`src/rtl/alu_exec_unit.sv`:
```
`default_nettype none
// ============================================================================
// Module   : alu_exec_unit
// Brief    : EX-stage ALU with valid/ready handshake; iterative shifts.
// Revision : 1.0
// ============================================================================
module alu_exec_unit #(
    parameter int WIDTH      = 32,
    parameter int SHAMT_W    = 5,
    parameter int SHIFT_STEP = 1
) (
    input  logic               clk,
    input  logic               rst_n,
    input  logic               in_valid,
    output logic               in_ready,
    input  logic [1:0]         cu_to_alu,
    input  logic [5:0]         funct,
    input  logic [SHAMT_W-1:0] shamt,
    input  logic [WIDTH-1:0]   op_a,
    input  logic [WIDTH-1:0]   op_b,
    output logic               out_valid,
    input  logic               out_ready,
    output logic [WIDTH-1:0]   result,
    output logic               zero,
    output logic               overflow,
    output logic               illegal
);

    localparam logic [2:0] c_op_and = 3'b000;
    localparam logic [2:0] c_op_or  = 3'b001;
    localparam logic [2:0] c_op_add = 3'b010;
    localparam logic [2:0] c_op_sll = 3'b011;
    localparam logic [2:0] c_op_srl = 3'b100;
    localparam logic [2:0] c_op_sra = 3'b101;
    localparam logic [2:0] c_op_sub = 3'b110;
    localparam logic [2:0] c_op_slt = 3'b111;

    localparam logic [1:0] c_st_idle  = 2'd0;
    localparam logic [1:0] c_st_shift = 2'd1;
    localparam logic [1:0] c_st_done  = 2'd2;

    localparam logic [SHAMT_W-1:0] c_step = SHAMT_W'(SHIFT_STEP);

    logic [1:0]         r_state;
    logic [1:0]         w_state_next;
    logic [2:0]         r_op;
    logic [WIDTH-1:0]   r_work;
    logic [SHAMT_W-1:0] r_remaining;
    logic [WIDTH-1:0]   r_result;
    logic               r_zero;
    logic               r_overflow;
    logic               r_illegal;

    logic [2:0]         w_op;
    logic               w_illegal;
    logic               w_is_shift;
    logic               w_accept;
    logic               w_start_shift;
    logic [WIDTH-1:0]   w_sum;
    logic [WIDTH-1:0]   w_diff;
    logic               w_slt;
    logic [WIDTH-1:0]   w_alu_result;
    logic               w_alu_ovf;
    logic [SHAMT_W-1:0] w_n;
    logic [WIDTH-1:0]   w_shifted;
    logic               w_shift_last;

    // Operation decode: CU class first, funct only for R-type.
    always_comb begin
        w_op      = c_op_add;
        w_illegal = 1'b0;
        case (cu_to_alu)
            2'b00: w_op = c_op_add;
            2'b01: w_op = c_op_sub;
            2'b11: w_op = c_op_and;
            default: begin
                case (funct)
                    6'b100000: w_op = c_op_add;
                    6'b100010: w_op = c_op_sub;
                    6'b100100: w_op = c_op_and;
                    6'b100101: w_op = c_op_or;
                    6'b101010: w_op = c_op_slt;
                    6'b000000: w_op = c_op_sll;
                    6'b000010: w_op = c_op_srl;
                    6'b000011: w_op = c_op_sra;
                    default:   w_illegal = 1'b1;
                endcase
            end
        endcase
    end

    assign w_is_shift    = (w_op == c_op_sll) || (w_op == c_op_srl) || (w_op == c_op_sra);
    assign w_accept      = in_valid && (r_state == c_st_idle);
    assign w_start_shift = w_is_shift && (shamt != '0);

    assign w_sum  = op_a + op_b;
    assign w_diff = op_a - op_b;
    assign w_slt  = $signed(op_a) < $signed(op_b);

    // Single-cycle result; shifts only land here when shamt is zero.
    always_comb begin
        w_alu_result = '0;
        w_alu_ovf    = 1'b0;
        case (w_op)
            c_op_add: begin
                w_alu_result = w_sum;
                w_alu_ovf    = (op_a[WIDTH-1] == op_b[WIDTH-1]) && (w_sum[WIDTH-1] != op_a[WIDTH-1]);
            end
            c_op_sub: begin
                w_alu_result = w_diff;
                w_alu_ovf    = (op_a[WIDTH-1] != op_b[WIDTH-1]) && (w_diff[WIDTH-1] != op_a[WIDTH-1]);
            end
            c_op_and: w_alu_result = op_a & op_b;
            c_op_or:  w_alu_result = op_a | op_b;
            c_op_slt: w_alu_result = {{(WIDTH-1){1'b0}}, w_slt};
            default:  w_alu_result = op_b;
        endcase
        if (w_illegal) begin
            w_alu_result = '0;
            w_alu_ovf    = 1'b0;
        end
    end

    assign w_n          = (r_remaining < c_step) ? r_remaining : c_step;
    assign w_shift_last = (r_remaining == w_n);

    always_comb begin
        case (r_op)
            c_op_sll: w_shifted = r_work << w_n;
            c_op_srl: w_shifted = r_work >> w_n;
            default:  w_shifted = $unsigned($signed(r_work) >>> w_n);
        endcase
    end

    always_ff @(posedge clk or negedge rst_n) begin
        if (!rst_n) begin
            r_state <= c_st_idle;
        end else begin
            r_state <= w_state_next;
        end
    end

    always_comb begin
        w_state_next = r_state;
        case (r_state)
            c_st_idle: begin
                if (in_valid) begin
                    w_state_next = w_start_shift ? c_st_shift : c_st_done;
                end
            end
            c_st_shift: begin
                if (w_shift_last) begin
                    w_state_next = c_st_done;
                end
            end
            c_st_done: begin
                if (out_ready) begin
                    w_state_next = c_st_idle;
                end
            end
            default: w_state_next = c_st_idle;
        endcase
    end

    always_comb begin
        in_ready  = (r_state == c_st_idle);
        out_valid = (r_state == c_st_done);
    end

    // Result registers only move at accept or on the final shift step,
    // which keeps them stable while a result is stalled in DONE.
    always_ff @(posedge clk or negedge rst_n) begin
        if (!rst_n) begin
            r_op        <= c_op_and;
            r_work      <= '0;
            r_remaining <= '0;
            r_result    <= '0;
            r_zero      <= 1'b0;
            r_overflow  <= 1'b0;
            r_illegal   <= 1'b0;
        end else if (w_accept) begin
            r_op <= w_op;
            if (w_start_shift) begin
                r_work      <= op_b;
                r_remaining <= shamt;
            end else begin
                r_result   <= w_alu_result;
                r_zero     <= (w_alu_result == '0);
                r_overflow <= w_alu_ovf;
                r_illegal  <= w_illegal;
            end
        end else if (r_state == c_st_shift) begin
            r_work      <= w_shifted;
            r_remaining <= r_remaining - w_n;
            if (w_shift_last) begin
                r_result   <= w_shifted;
                r_zero     <= (w_shifted == '0);
                r_overflow <= 1'b0;
                r_illegal  <= 1'b0;
            end
        end
    end

    assign result   = r_result;
    assign zero     = r_zero;
    assign overflow = r_overflow;
    assign illegal  = r_illegal;

endmodule
`default_nettype wire
```
`config.mk`:
```
export PLATFORM = asap7
export DESIGN_NAME = alu_exec_unit
export DESIGN_NICKNAME = d
export VERILOG_FILES = /design/src/rtl/alu_exec_unit.sv
export SDC_FILE = /design/constraint.sdc
export NUM_CORES = 1
export LEC_CHECK = 0
export BUFFER_PORTS_ARGS = -buffer_cell BUFx2_ASAP7_75t_R
export CAP_MARGIN = 20
export CORE_AREA = 0.5 0.5 18.3 18.5
export CORNER = WC
export CTS_CLUSTER_DIAMETER = 40
export DETAILED_ROUTE_END_ITERATION = 6
export DIE_AREA = 0 0 18.8 19
export PLACE_DENSITY = 0.82
export SLEW_MARGIN = 20
export SYNTH_ARGS = -nofsm -noshare
export SYNTH_HDL_FRONTEND = slang
export SYNTH_SLANG_ARGS = --single-unit
```
`constraint.sdc`:
```
# times in ps, capacitances in fF
create_clock -name clk -period 855 [get_ports clk]
set_input_delay 128.25 -clock clk [delete_from_list [all_inputs] [get_ports clk]]
set_output_delay 128.25 -clock clk [all_outputs]
set_load 10 [all_outputs]
```
==> results of run 1 <==
[cell families after synthesis]
group / Yosys count
adders and majority gates: 84
and+or+nand+nor: 401
DFF: 77
AOI/OAI and AO/OA: 518
other: 1
buffers and inverters: 266
xor gates and xnor gates: 102
[cell usage in the layout, fill, tap and decap left out, types with 4 or more instances in the layout]
master / netlist / routed
XOR2x2: 35 / 35
XNOR2x2: 61 / 61
AND4x1: 31 / 31
MAJx2: 83 / 83
XNOR2x1: 5 / 5
BUFx4: 0 / 9
TIEHIx1: 1 / 77
AO222x2: 7 / 7
OA21x2: 51 / 51
DFFASRHQNx1: 77 / 77
OAI21x1: 24 / 24
NOR2x1: 21 / 21
AOI211x1: 21 / 21
NOR3x1: 4 / 4
OA211x2: 92 / 92
AOI21x1: 48 / 48
OR4x1: 7 / 7
AND3x1: 65 / 65
INVx1: 142 / 142
AOI221x1: 11 / 11
AO21x1: 172 / 172
NAND3x1: 4 / 4
BUFx2: 108 / 134
OA31x2: 5 / 5
AO31x2: 12 / 12
AND5x1: 10 / 10
OAI22x1: 5 / 5
AOI22x1: 5 / 5
AND2x2: 117 / 117
NAND2x1: 98 / 98
OR3x1: 20 / 20
AO22x1: 4 / 4
AO221x1: 22 / 22
OR2x2: 19 / 19
AO32x1: 30 / 30
BUFx3: 6 / 6
[sequential cells by signal, summed over array words and instances (netlist names)]
register     cells
r_work          32
result          32
r_remaining      5
zero             1
overflow         1
illegal          1
r_state          2
r_op             3
[layer usage]
metal / vias to the layer above / routed length, um / part of all wire
M2: 7854 / 1410 / 0.32
M7: - / 0 / 0
M1: 5336 / - / -
M4: 149 / 695 / 0.16
M6: 0 / 6 / 0.0014
M5: 6 / 97 / 0.022
M3: 1376 / 2140 / 0.49
[layout make-up]
type | count | area, sq um | area share
clock inverter | 4 | 0.350 | 0.00193
clock buffer | 12 | 1.47 | 0.00813
timing repair buffer | 148 | 11.5 | 0.0634
sequential | 77 | 29.2 | 0.161
inverter | 143 | 6.27 | 0.0346
tie | 77 | 3.37 | 0.0186
multi-input combinational | 1105 | 125 | 0.691
tap | 132 | 3.85 | 0.0212
[power by group]
| group | total [mW] | switching, mW | internal, mW |
|---|---|---|---|
| Clock | 0.0569 | 0.0302 | 0.0267 |
| Combinational | 0.287 | 0.166 | 0.119 |
| Sequential | 0.0982 | 0.0102 | 0.0879 |
[stage by stage]
step                      hold WS (ps)  setup slack, ps  cell area (sq um)  power, mW
after floorplan                   79.6             94.4                174      0.341
after global placement            83.2             54.4                179      0.381
after detailed placement          85.9             46.5                179      0.383
after CTS                         59.0              148                181      0.438
after global routing              54.8              127                181      0.454
final                             54.7              142                181      0.442
[synth_stat cells, drive strengths merged (20+ instances only)]
cell,instances,area share
INV,143,0.037
OR2,20,0.010
OR3,21,0.011
MAJ,83,0.064
XOR2,36,0.034
AO221,24,0.021
DFFASRHQN,77,0.17
AOI211,21,0.022
NAND2,98,0.050
NOR2,21,0.011
AND4,31,0.019
OA211,92,0.063
AND2,118,0.061
OA21,51,0.030
XNOR2,66,0.062
AO32,30,0.020
AOI21,48,0.033
AO21,172,0.088
OAI21,24,0.016
AND3,65,0.033
BUF,123,0.059
[worst paths after layout]
kind / start / end / slack, ps / cells after the start
min in group clk: shamt[1] / r_remaining[1]$_DFFE_PN0P_ / 62 / 3
min reg2reg: result[3]$_DFFE_PN0P_ / result[3]$_DFFE_PN0P_ / 84 / 1
max reg2reg: r_remaining[2]$_DFFE_PN0P_ / zero$_DFFE_PN0P_ / 145 / 10
max: funct[1] / zero$_DFFE_PN0P_ / 142 / 14
max in group asynchronous: rst_n / result[22]$_DFFE_PN0P_ / 567 / 4
min: rst_n / r_remaining[2]$_DFFE_PN0P_ / 55 / 1
[critical path, stage by stage]
cell	delay (ps)
BUFx2	35
INVx1	29
AND5x1	74
AOI211x1	55
AO32x1	114
BUFx6f	66
NAND2x1	28
AOI211x1	22
OAI21x1	17
AND3x1	37
AO221x1	46
AND3x1	40
AND4x1	49
AO31x2	34
==> qor.yml, run 1 <==
clock_tree:
  h-tree-depth: 3
  cts.clk_slew.worst_paths_ps: 36
  clk_path_buf_depth: 2
  cts_setup_buffers: 0
  tritoncts: "built"
  cts-root-buf: "BUFx4"
  holdBufCountCts: 0
  ctsResizeCount: 0
  cts_buffers: 9
  worstSkewPairLatency_ps: 96
  cts.sinks: 77
global_routing:
  grt_max_degree: 43
  grt_pass1_vias: 12542
  grt.m4_usage: 0.0320
  gr-usage-m2: 0.350
  use_m3: 0.294
  grt_pass1_wl_um: 6540
  grt-busiest-layer: "M2"
  grt_use_total: 0.144
  globalRoute.totalOverflow: 0
final_layout:
  final_cells: 1698
  drive_above_1_share: 0.421
  post-route-util: 0.574
  antenna_cells: 0
  fillCellCount: 1677
  fin_nets: 1643
  syn_to_final_growth_pct: 6.14
route:
  drt_iter0_markers: 492
  drcViolationCount: 0
  viasPerCell: 8.67
  dr.pass1.iters: 4
  wire_per_inst_um: 2.56
  ant_nets: 0
  num_vias: 14721
  routed_wl_um: 4340
timing:
  rsz0062_at_grt: "false"
  post-route-period-util: 0.834
  final.setup.tns_ps: 0
  relSlewSlack: 0.201
  finalSetupViolations: 0
  hold_viol_final: 0
  finalClockSkew_ps: 7.47
  timing.fmax_ghz: 1.40
  fin_crit_ps: 713
  final-max-slew-violation-count: 0
  tightest_slew_ps: 256
logic_synthesis:
  syn_avg_cell_area_sq_um: 0.118
  syn_inst: 1449
  synth_comb_area_leader: "compound AO/OA/AOI/OAI gates"
  yosys.area_share.simple: 0.216
  synth_area_sq_um: 171
  synth_xor_area_frac: 0.0963
  yosys_warnings: 1
  synth_fa_ha_area_frac: 0.0650
  synth.distinct_cells: 51
  ys_seq_area_frac: 0.171
  synthArstFlopShare: 1.00
  ys.flop_type: "DFFASRHQNx1"
  ys_ff_latch: 77
  synth-compound-area-share: 0.356
pwr:
  powerDensity_mw_per_mm2: 2440
  p_leak_nw: 1910
  ir_drop_mv: 0.812
floorplan:
  fp-row-count: 66
  num_io_pins: 118
  die_area_sq_um: 357
  dieWidth_um: 18.8
  die_y_um: 19
  core-area_sq_um: 316
  start_util: 0.541
placement:
  gp_congestion: 0.653
  post-place-cells: 1680
  port_buffers: 117
  hpwl_um: 3510
min_path:
  hold_class: "input port to async pin"
setup_path:
  end_kind: "flip-flop"
  critPathKind: "input port to flip-flop"
  start_kind: "input port"
  path_max_fanout: 18
  critical_path_arrival_ps: 779
  required_ps: 921
flow_run:
  drv_cap: 0
status:
  outcome: "complete, no violations"
Note: power is estimated with default switching activity, not from simulation.
==> inputs of run 2 (changes only) <==
- ABC_AREA: unset -> 1
- CORE_AREA: 0.5 0.5 18.3 18.5 -> 0.5 0.5 19.2 19.4
- DIE_AREA: 0 0 18.8 19 -> 0 0 19.7 19.9
- PLACE_DENSITY: 0.82 -> 0.85
- clock period: 855 -> 590 ps (I/O delays scaled with it)
==> qor.yml, run 2 <==
clock_tree:
  h-tree-depth: 3  # unchanged
  ctsResizeCount: 0  # unchanged
  cts_buffers: 9  # unchanged
  worstSkewPairLatency_ps: 96  # about the same
  cts-root-buf: "BUFx4"
  clk_path_buf_depth: 2  # unchanged
  cts.sinks: 77  # unchanged
  cts_setup_buffers: 0  # unchanged
  cts.clk_slew.worst_paths_ps: 38  # +2 ps
  holdBufCountCts: 0  # unchanged
  tritoncts: "built"
route:
  wire_per_inst_um: 2.13  # -17%
  drt_iter0_markers: 276  # -44%
  routed_wl_um: 5160  # +19%
  viasPerCell: 7.29  # -16%
  num_vias: 17654  # +20%
  dr.pass1.iters: 4  # unchanged
  drcViolationCount: 0  # unchanged
  ant_nets: 0  # unchanged
setup_path:
  crit_path_cell_trace: "BUFx2, INVx5, NOR2x2, FAx1, OAI21x1, AOI21x1, BUFx2, NAND3x1, INVx1, OAI21x1, NAND2x1, AND2x2, OAI21x1, OAI21x1, NAND2x1, NOR2x1, NAND2x1, NOR2x1, NAND3x1, AOI21x1"
  cp_slowest_cell: "FAx1"
  critical_path_arrival_ps: 631  # -148 ps
  critPathKind: "input port to flip-flop"
  path_max_fanout: 3  # -15
  crit_top_cell: "OAI21x1"
  cpPeakStageDelay_ps: 51  # -63 ps
  start_kind: "input port"
  end_kind: "flip-flop"
  required_ps: 654  # -267 ps
logic_synthesis:
  syn_avg_cell_area_sq_um: 0.107  # -9.6%
  syn_inst: 1769  # +22%
  synth_most_common_cell: "NOR2x1"
  synth_top_cells_by_count: "NOR2x1, INVx1, OAI21x1"
  yosys_warnings: 1  # unchanged
  synth_area_sq_um: 189  # +10%
  ys.flop_type: "DFFASRHQNx1"
  synth.distinct_cells: 46  # -9.8%
  ys_seq_area_frac: 0.155  # -0.0161
  synthTopCellsByArea: "DFFASRHQNx1, OAI21x1, NOR2x1, NAND2x1, AOI21x1"
  yosysTopAreaCellShare: 0.155  # -0.0161
  ys_ff_latch: 77  # unchanged
  synthArstFlopShare: 1.00  # unchanged
  synth_top_area_cell: "DFFASRHQNx1"
placement:
  gp_congestion: 0.660  # +1.0%
  dpl_cell_area_sq_um: 230  # +28%
  place_ws_ps: -69.5  # -116 ps
  port_buffers: 117  # unchanged
  hpwl_um: 4520  # +29%
flow_run:
  drv_cap: 0  # unchanged
pwr:
  power_frac_seq: 0.206  # -0.016
  p_sw_uw: 542  # +160%
  power.internal_uw: 558  # +140%
  power.share.clock: 0.081  # -0.048
  p_leak_nw: 2540  # +33%
  swShare: 0.491  # +0.0252
  combPwrFrac: 0.713  # +0.064
  ir_drop_mv: 2.42  # +200%
  powerDensity_mw_per_mm2: 4760  # +95%
final_layout:
  antenna_cells: 0  # unchanged
  syn_to_final_growth_pct: 22.8
  stdcell_area_sq_um: 232  # +28%
  final_cell_mix: "BUFx2, NOR2x1, INVx1"
  layout_commonest_cell: "BUFx2"
  fin_nets: 2360  # +44%
  drive_above_1_share: 0.360  # -0.0618
timing:
  tightest_slew_ps: 272  # +16.7 ps
  rsz0062_at_grt: "false"
  relSlewSlack: 0.149  # -0.0522
  final.setup.tns_ps: 0  # unchanged
  finalSetupViolations: 0  # unchanged
  post-route-period-util: 0.961
  layout_setup_ws_ps: 22.9  # -119 ps
  timing.fmax_ghz: 1.76
  fin_crit_ps: 567
  finalClockSkew_ps: 6.78  # -0.685 ps
  hold_viol_final: 0  # unchanged
  final-max-slew-violation-count: 0  # unchanged
global_routing:
  gr-usage-m2: 0.357  # +0.00684
  globalRoute.totalOverflow: 0  # unchanged
  grt.m4_usage: 0.0297  # -0.00234
  grt_pass1_vias: 16128  # +29%
  grt_max_degree: 67  # +56%
  grt_use_total: 0.161  # +0.0169
  use_m3: 0.359  # +0.0650
  grt_pass1_wl_um: 8010  # +23%
  grt-busiest-layer: "M3"
floorplan:
  die_y_um: 19.9  # +4.7%
  num_io_pins: 118  # unchanged
  start_util: 0.543  # +0.00224
  dieWidth_um: 19.7  # +4.8%
  fp-row-count: 69  # +4.5%
  die_area_sq_um: 392  # +9.8%
  core-area_sq_um: 347  # +10%
min_path:
  hold_class: "input port to async pin"
status:
  outcome: "complete, no violations"
[run 2: worst paths after layout]
kind | cells past startpoint | endpoint | from | slack, ps
min in group clk | 2 | r_remaining[4]$_DFFE_PN0P_ | shamt[4] | 29
worst min-delay path | 1 | r_work[24]$_DFFE_PN0P_ | rst_n | 5
max in group asynchronous | 2 | result[3]$_DFFE_PN0P_ | rst_n | 410
worst max register to register | 11 | zero$_DFFE_PN0P_ | r_op[2]$_DFFE_PN0P_ | 29
worst min register to register | 1 | result[7]$_DFFE_PN0P_ | result[7]$_DFFE_PN0P_ | 82
worst max-delay path | 20 | zero$_DFFE_PN0P_ | op_b[0] | 23
[run 2: worst max-delay path, delay by kind of cell]
kind                     cells  cell delay [ps]
AND/OR/NAND/NOR              9              215
AO/OA/AOI/OAI                6              153
adder cells (fa/ha/maj)      1               51
buffers and inverters        4              119
[run 2: metal layers]
layer | vias up | routed length [um] | share of wire
M6 | 2 | 7 | 0.0014
M3 | 1447 | 2710 | 0.53
M7 | - | 0 | 0
M4 | 164 | 782 | 0.15
M1 | 6688 | - | -
M2 | 9347 | 1530 | 0.30
M5 | 6 | 129 | 0.025
[run 2: power groups by stage]
stage,clock network [mW],logic (mW),registers [mW]
final,0.0888,0.786,0.228
after global routing,0.0929,0.812,0.230
after CTS,0.0888,0.778,0.227
after detailed placement,0,0.776,0.230
after global placement,0,0.763,0.229
after floorplan,0,0.613,0.226
[run 2: area by class of cell]
type,instances,area (sq um)
Clock inverter,3,0.277
Tap cell,138,4.02
Sequential cell,77,29.2
Multi-Input combinational cell,1344,141
Timing Repair Buffer,506,39.9
Inverter,263,11.8
Fill cell,1622,116
Tie cell,77,3.37
Clock buffer,13,1.71
[run 2: cell families (layout without fill, tap and decap cells)]
family,after synthesis,count (layout),share of synthesized area
flops,77,77,0.155
xor+xnor,70,70,0.0596
simple gates,625,625,0.305
buf+inv,347,785,0.0995
compound gates,633,633,0.370
other cells,1,77,0.000232
fa+ha+maj,16,16,0.0115
[run 2: metrics by stage]
| stage | hold slack, ps | util | power, mW | cells |
|---|---|---|---|---|
| floorplan | 60.3 | - | 0.839 | 1845 |
| global placement | 82.3 | 0.662 | 0.992 | 2405 |
| detailed placement | 83.8 | 0.662 | 1.01 | 2405 |
| CTS | 8.44 | 0.667 | 1.09 | 2421 |
| global route | 4.81 | 0.667 | 1.14 | 2421 |
| finish | 5.42 | 0.667 | 1.10 | 2421 |
==> inputs of run 3 (changes only) <==
==> constraint.sdc (replaced) <==
# times in ps, capacitances in fF
create_clock -name clk -period 590 [get_ports clk]
set_input_delay 29.5 -clock clk [delete_from_list [all_inputs] [get_ports clk]]
set_output_delay 29.5 -clock clk [all_outputs]
set_load 10 [all_outputs]
==> qor.yml, run 3 (synthesis gave the netlist of run 2 again) <==
status:
  outcome: "complete, no violations"
clock_tree:
  tritoncts: "built"
  cts-root-buf: "BUFx4"
  cts_buffers: 9  # unchanged
  ctsResizeCount: 0  # unchanged
  cts.clk_slew.worst_paths_ps: 38  # about the same
  holdBufCountCts: 12  # +12
  clk_path_buf_depth: 2  # unchanged
  cts_setup_buffers: 0  # unchanged
  h-tree-depth: 3  # unchanged
  worstSkewPairLatency_ps: 95  # about the same
  cts.sinks: 77  # unchanged
final_layout:
  stdcell_area_sq_um: 215  # -7.0%
  syn_to_final_growth_pct: 14.3
  post-route-util: 0.621  # -0.0467
  layout_commonest_cell: "BUFx2"
  final_cells: 2233  # -7.8%
  final_cell_mix: "BUFx2, NOR2x1, INVx1"
  drive_above_1_share: 0.295  # -0.0651
  antenna_cells: 0  # unchanged
  fin_nets: 2174  # -7.9%
route:
  dr.pass1.iters: 4  # unchanged
  routed_wl_um: 4960  # -3.8%
  wire_per_inst_um: 2.22  # +4.3%
  ant_nets: 0  # unchanged
  viasPerCell: 7.46  # +2.3%
  drt_iter0_markers: 285  # +3.3%
  drcViolationCount: 0  # unchanged
  num_vias: 16653  # -5.7%
timing:
  post-route-period-util: 0.965  # +0.00378
  holdWs_ps: 8.12  # +2.70 ps
  finalClockSkew_ps: 7.09  # +0.308 ps
  fin_crit_ps: 569  # +2.23 ps
  rsz0062_at_grt: "false"
  layout_setup_ws_ps: 20.7  # -2.23 ps
  timing.fmax_ghz: 1.76  # -0.39%
  relSlewSlack: 0.192  # +0.0439
  final.setup.tns_ps: 0  # unchanged
  hold_viol_final: 0  # unchanged
  finalSetupViolations: 0  # unchanged
  tightest_slew_ps: 258  # -14.1 ps
  final-max-slew-violation-count: 0  # unchanged
pwr:
  power.internal_uw: 520  # -6.8%
  powerDensity_mw_per_mm2: 4880  # +2.5%
  power_frac_seq: 0.217  # +0.011
  swShare: 0.502  # +0.0110
  p_leak_nw: 2250  # -11%
  p_total_mw: 1.05  # -4.7%
  ir_drop_mv: 2.02  # -16%
  power.share.clock: 0.068  # -0.013
  combPwrFrac: 0.715  # +0.002
  p_sw_uw: 528  # -2.6%
global_routing:
  globalRoute.totalOverflow: 0  # unchanged
  gr-usage-m2: 0.340  # -0.0167
  grt-busiest-layer: "M2"
  grt_pass1_vias: 15179  # -5.9%
  grt_use_total: 0.154  # -0.00716
  grt_max_degree: 67  # unchanged
  use_m3: 0.339  # -0.0197
  grt.m4_usage: 0.0306  # +0.000899
  grt_pass1_wl_um: 7630  # -4.7%
setup_path:
  end_kind: "flip-flop"
  required_ps: 654  # about the same
  critical_path_arrival_ps: 633  # +2 ps
  start_kind: "flip-flop"
  critPathKind: "flip-flop to flip-flop"
  path_max_fanout: 17  # +14
placement:
  post-place-cells: 2207  # -8.2%
  gp_congestion: 0.635  # -3.7%
  dpl_cell_area_sq_um: 213  # -7.2%
  port_buffers: 117  # unchanged
  place_ws_ps: -12.1  # +57.4 ps
  hpwl_um: 4300  # -4.9%
floorplan:
  die_y_um: 19.9  # unchanged
  die_area_sq_um: 392  # unchanged
  dieWidth_um: 19.7  # unchanged
  fp-row-count: 69  # unchanged
  core-area_sq_um: 347  # unchanged
  num_io_pins: 118  # unchanged
  start_util: 0.543  # unchanged
flow_run:
  drv_cap: 0  # unchanged
min_path:
  hold_class: "input port to async pin"
-- run 3: changes by cell type in the layout (fill, tap and decap cells not counted) --
cell     change
BUFx5        -1
NOR2x2       -4
BUFx3       -28
BUFx10       -3
NAND2x1      +9
INVx2        -2
NOR2x1       +4
BUFx2      -145
BUFx6f      -11
INVx5        -1
INVx1        +3
NAND2x2      -9
-- run 3: layer usage --
metal / up-vias / wire length, um
M7: - / 0
M6: 0 / 0
M5: 0 / 153
M4: 152 / 730
M3: 1379 / 2560
M2: 8809 / 1520
M1: 6313 / -
-- run 3: critical path, stage by stage, from the launching register on --
cell	delay [ps]
DFFASRHQNx1	97
INVx1	31
OR3x1	60
BUFx2	66
OA21x2	51
OA21x2	26
AO21x1	41
NOR2x1	21
AND3x1	37
AND5x1	63
AOI21x1	20
AOI21x1	20
-- run 3: path summary, 6_finish.rpt --
check,end,cells past startpoint,from,slack [ps]
worst max-delay path,zero$_DFFE_PN0P_,11,r_op[2]$_DFFE_PN0P_,21
worst min-delay path,r_work[30]$_DFFE_PN0P_,4,rst_n,8
worst max register to register,zero$_DFFE_PN0P_,11,r_op[2]$_DFFE_PN0P_,21
worst min register to register,result[7]$_DFFE_PN0P_,1,result[7]$_DFFE_PN0P_,82
max in group asynchronous,r_work[24]$_DFFE_PN0P_,5,rst_n,428
min in group clk,r_work[30]$_DFFE_PN0P_,3,op_b[30],9
-- run 3: final cells by class --
class,count,area [sq um]
Clock buffer,11,1.17
Clock inverter,3,0.277
Fill cell,1721,132
Inverter,263,11.7
Multi-Input combinational cell,1344,141
Sequential cell,77,29.2
Tap cell,138,4.02
Tie cell,77,3.37
Timing Repair Buffer,320,25.1
-- run 3: power groups by stage --
stage,Clock [mW],Sequential [mW],Combinational (mW)
after floorplan,0,0.226,0.610
after detailed placement,0,0.230,0.742
final,0.0716,0.228,0.751
after CTS,0.0713,0.227,0.745
after global placement,0,0.229,0.731
after global routing,0.0748,0.230,0.778
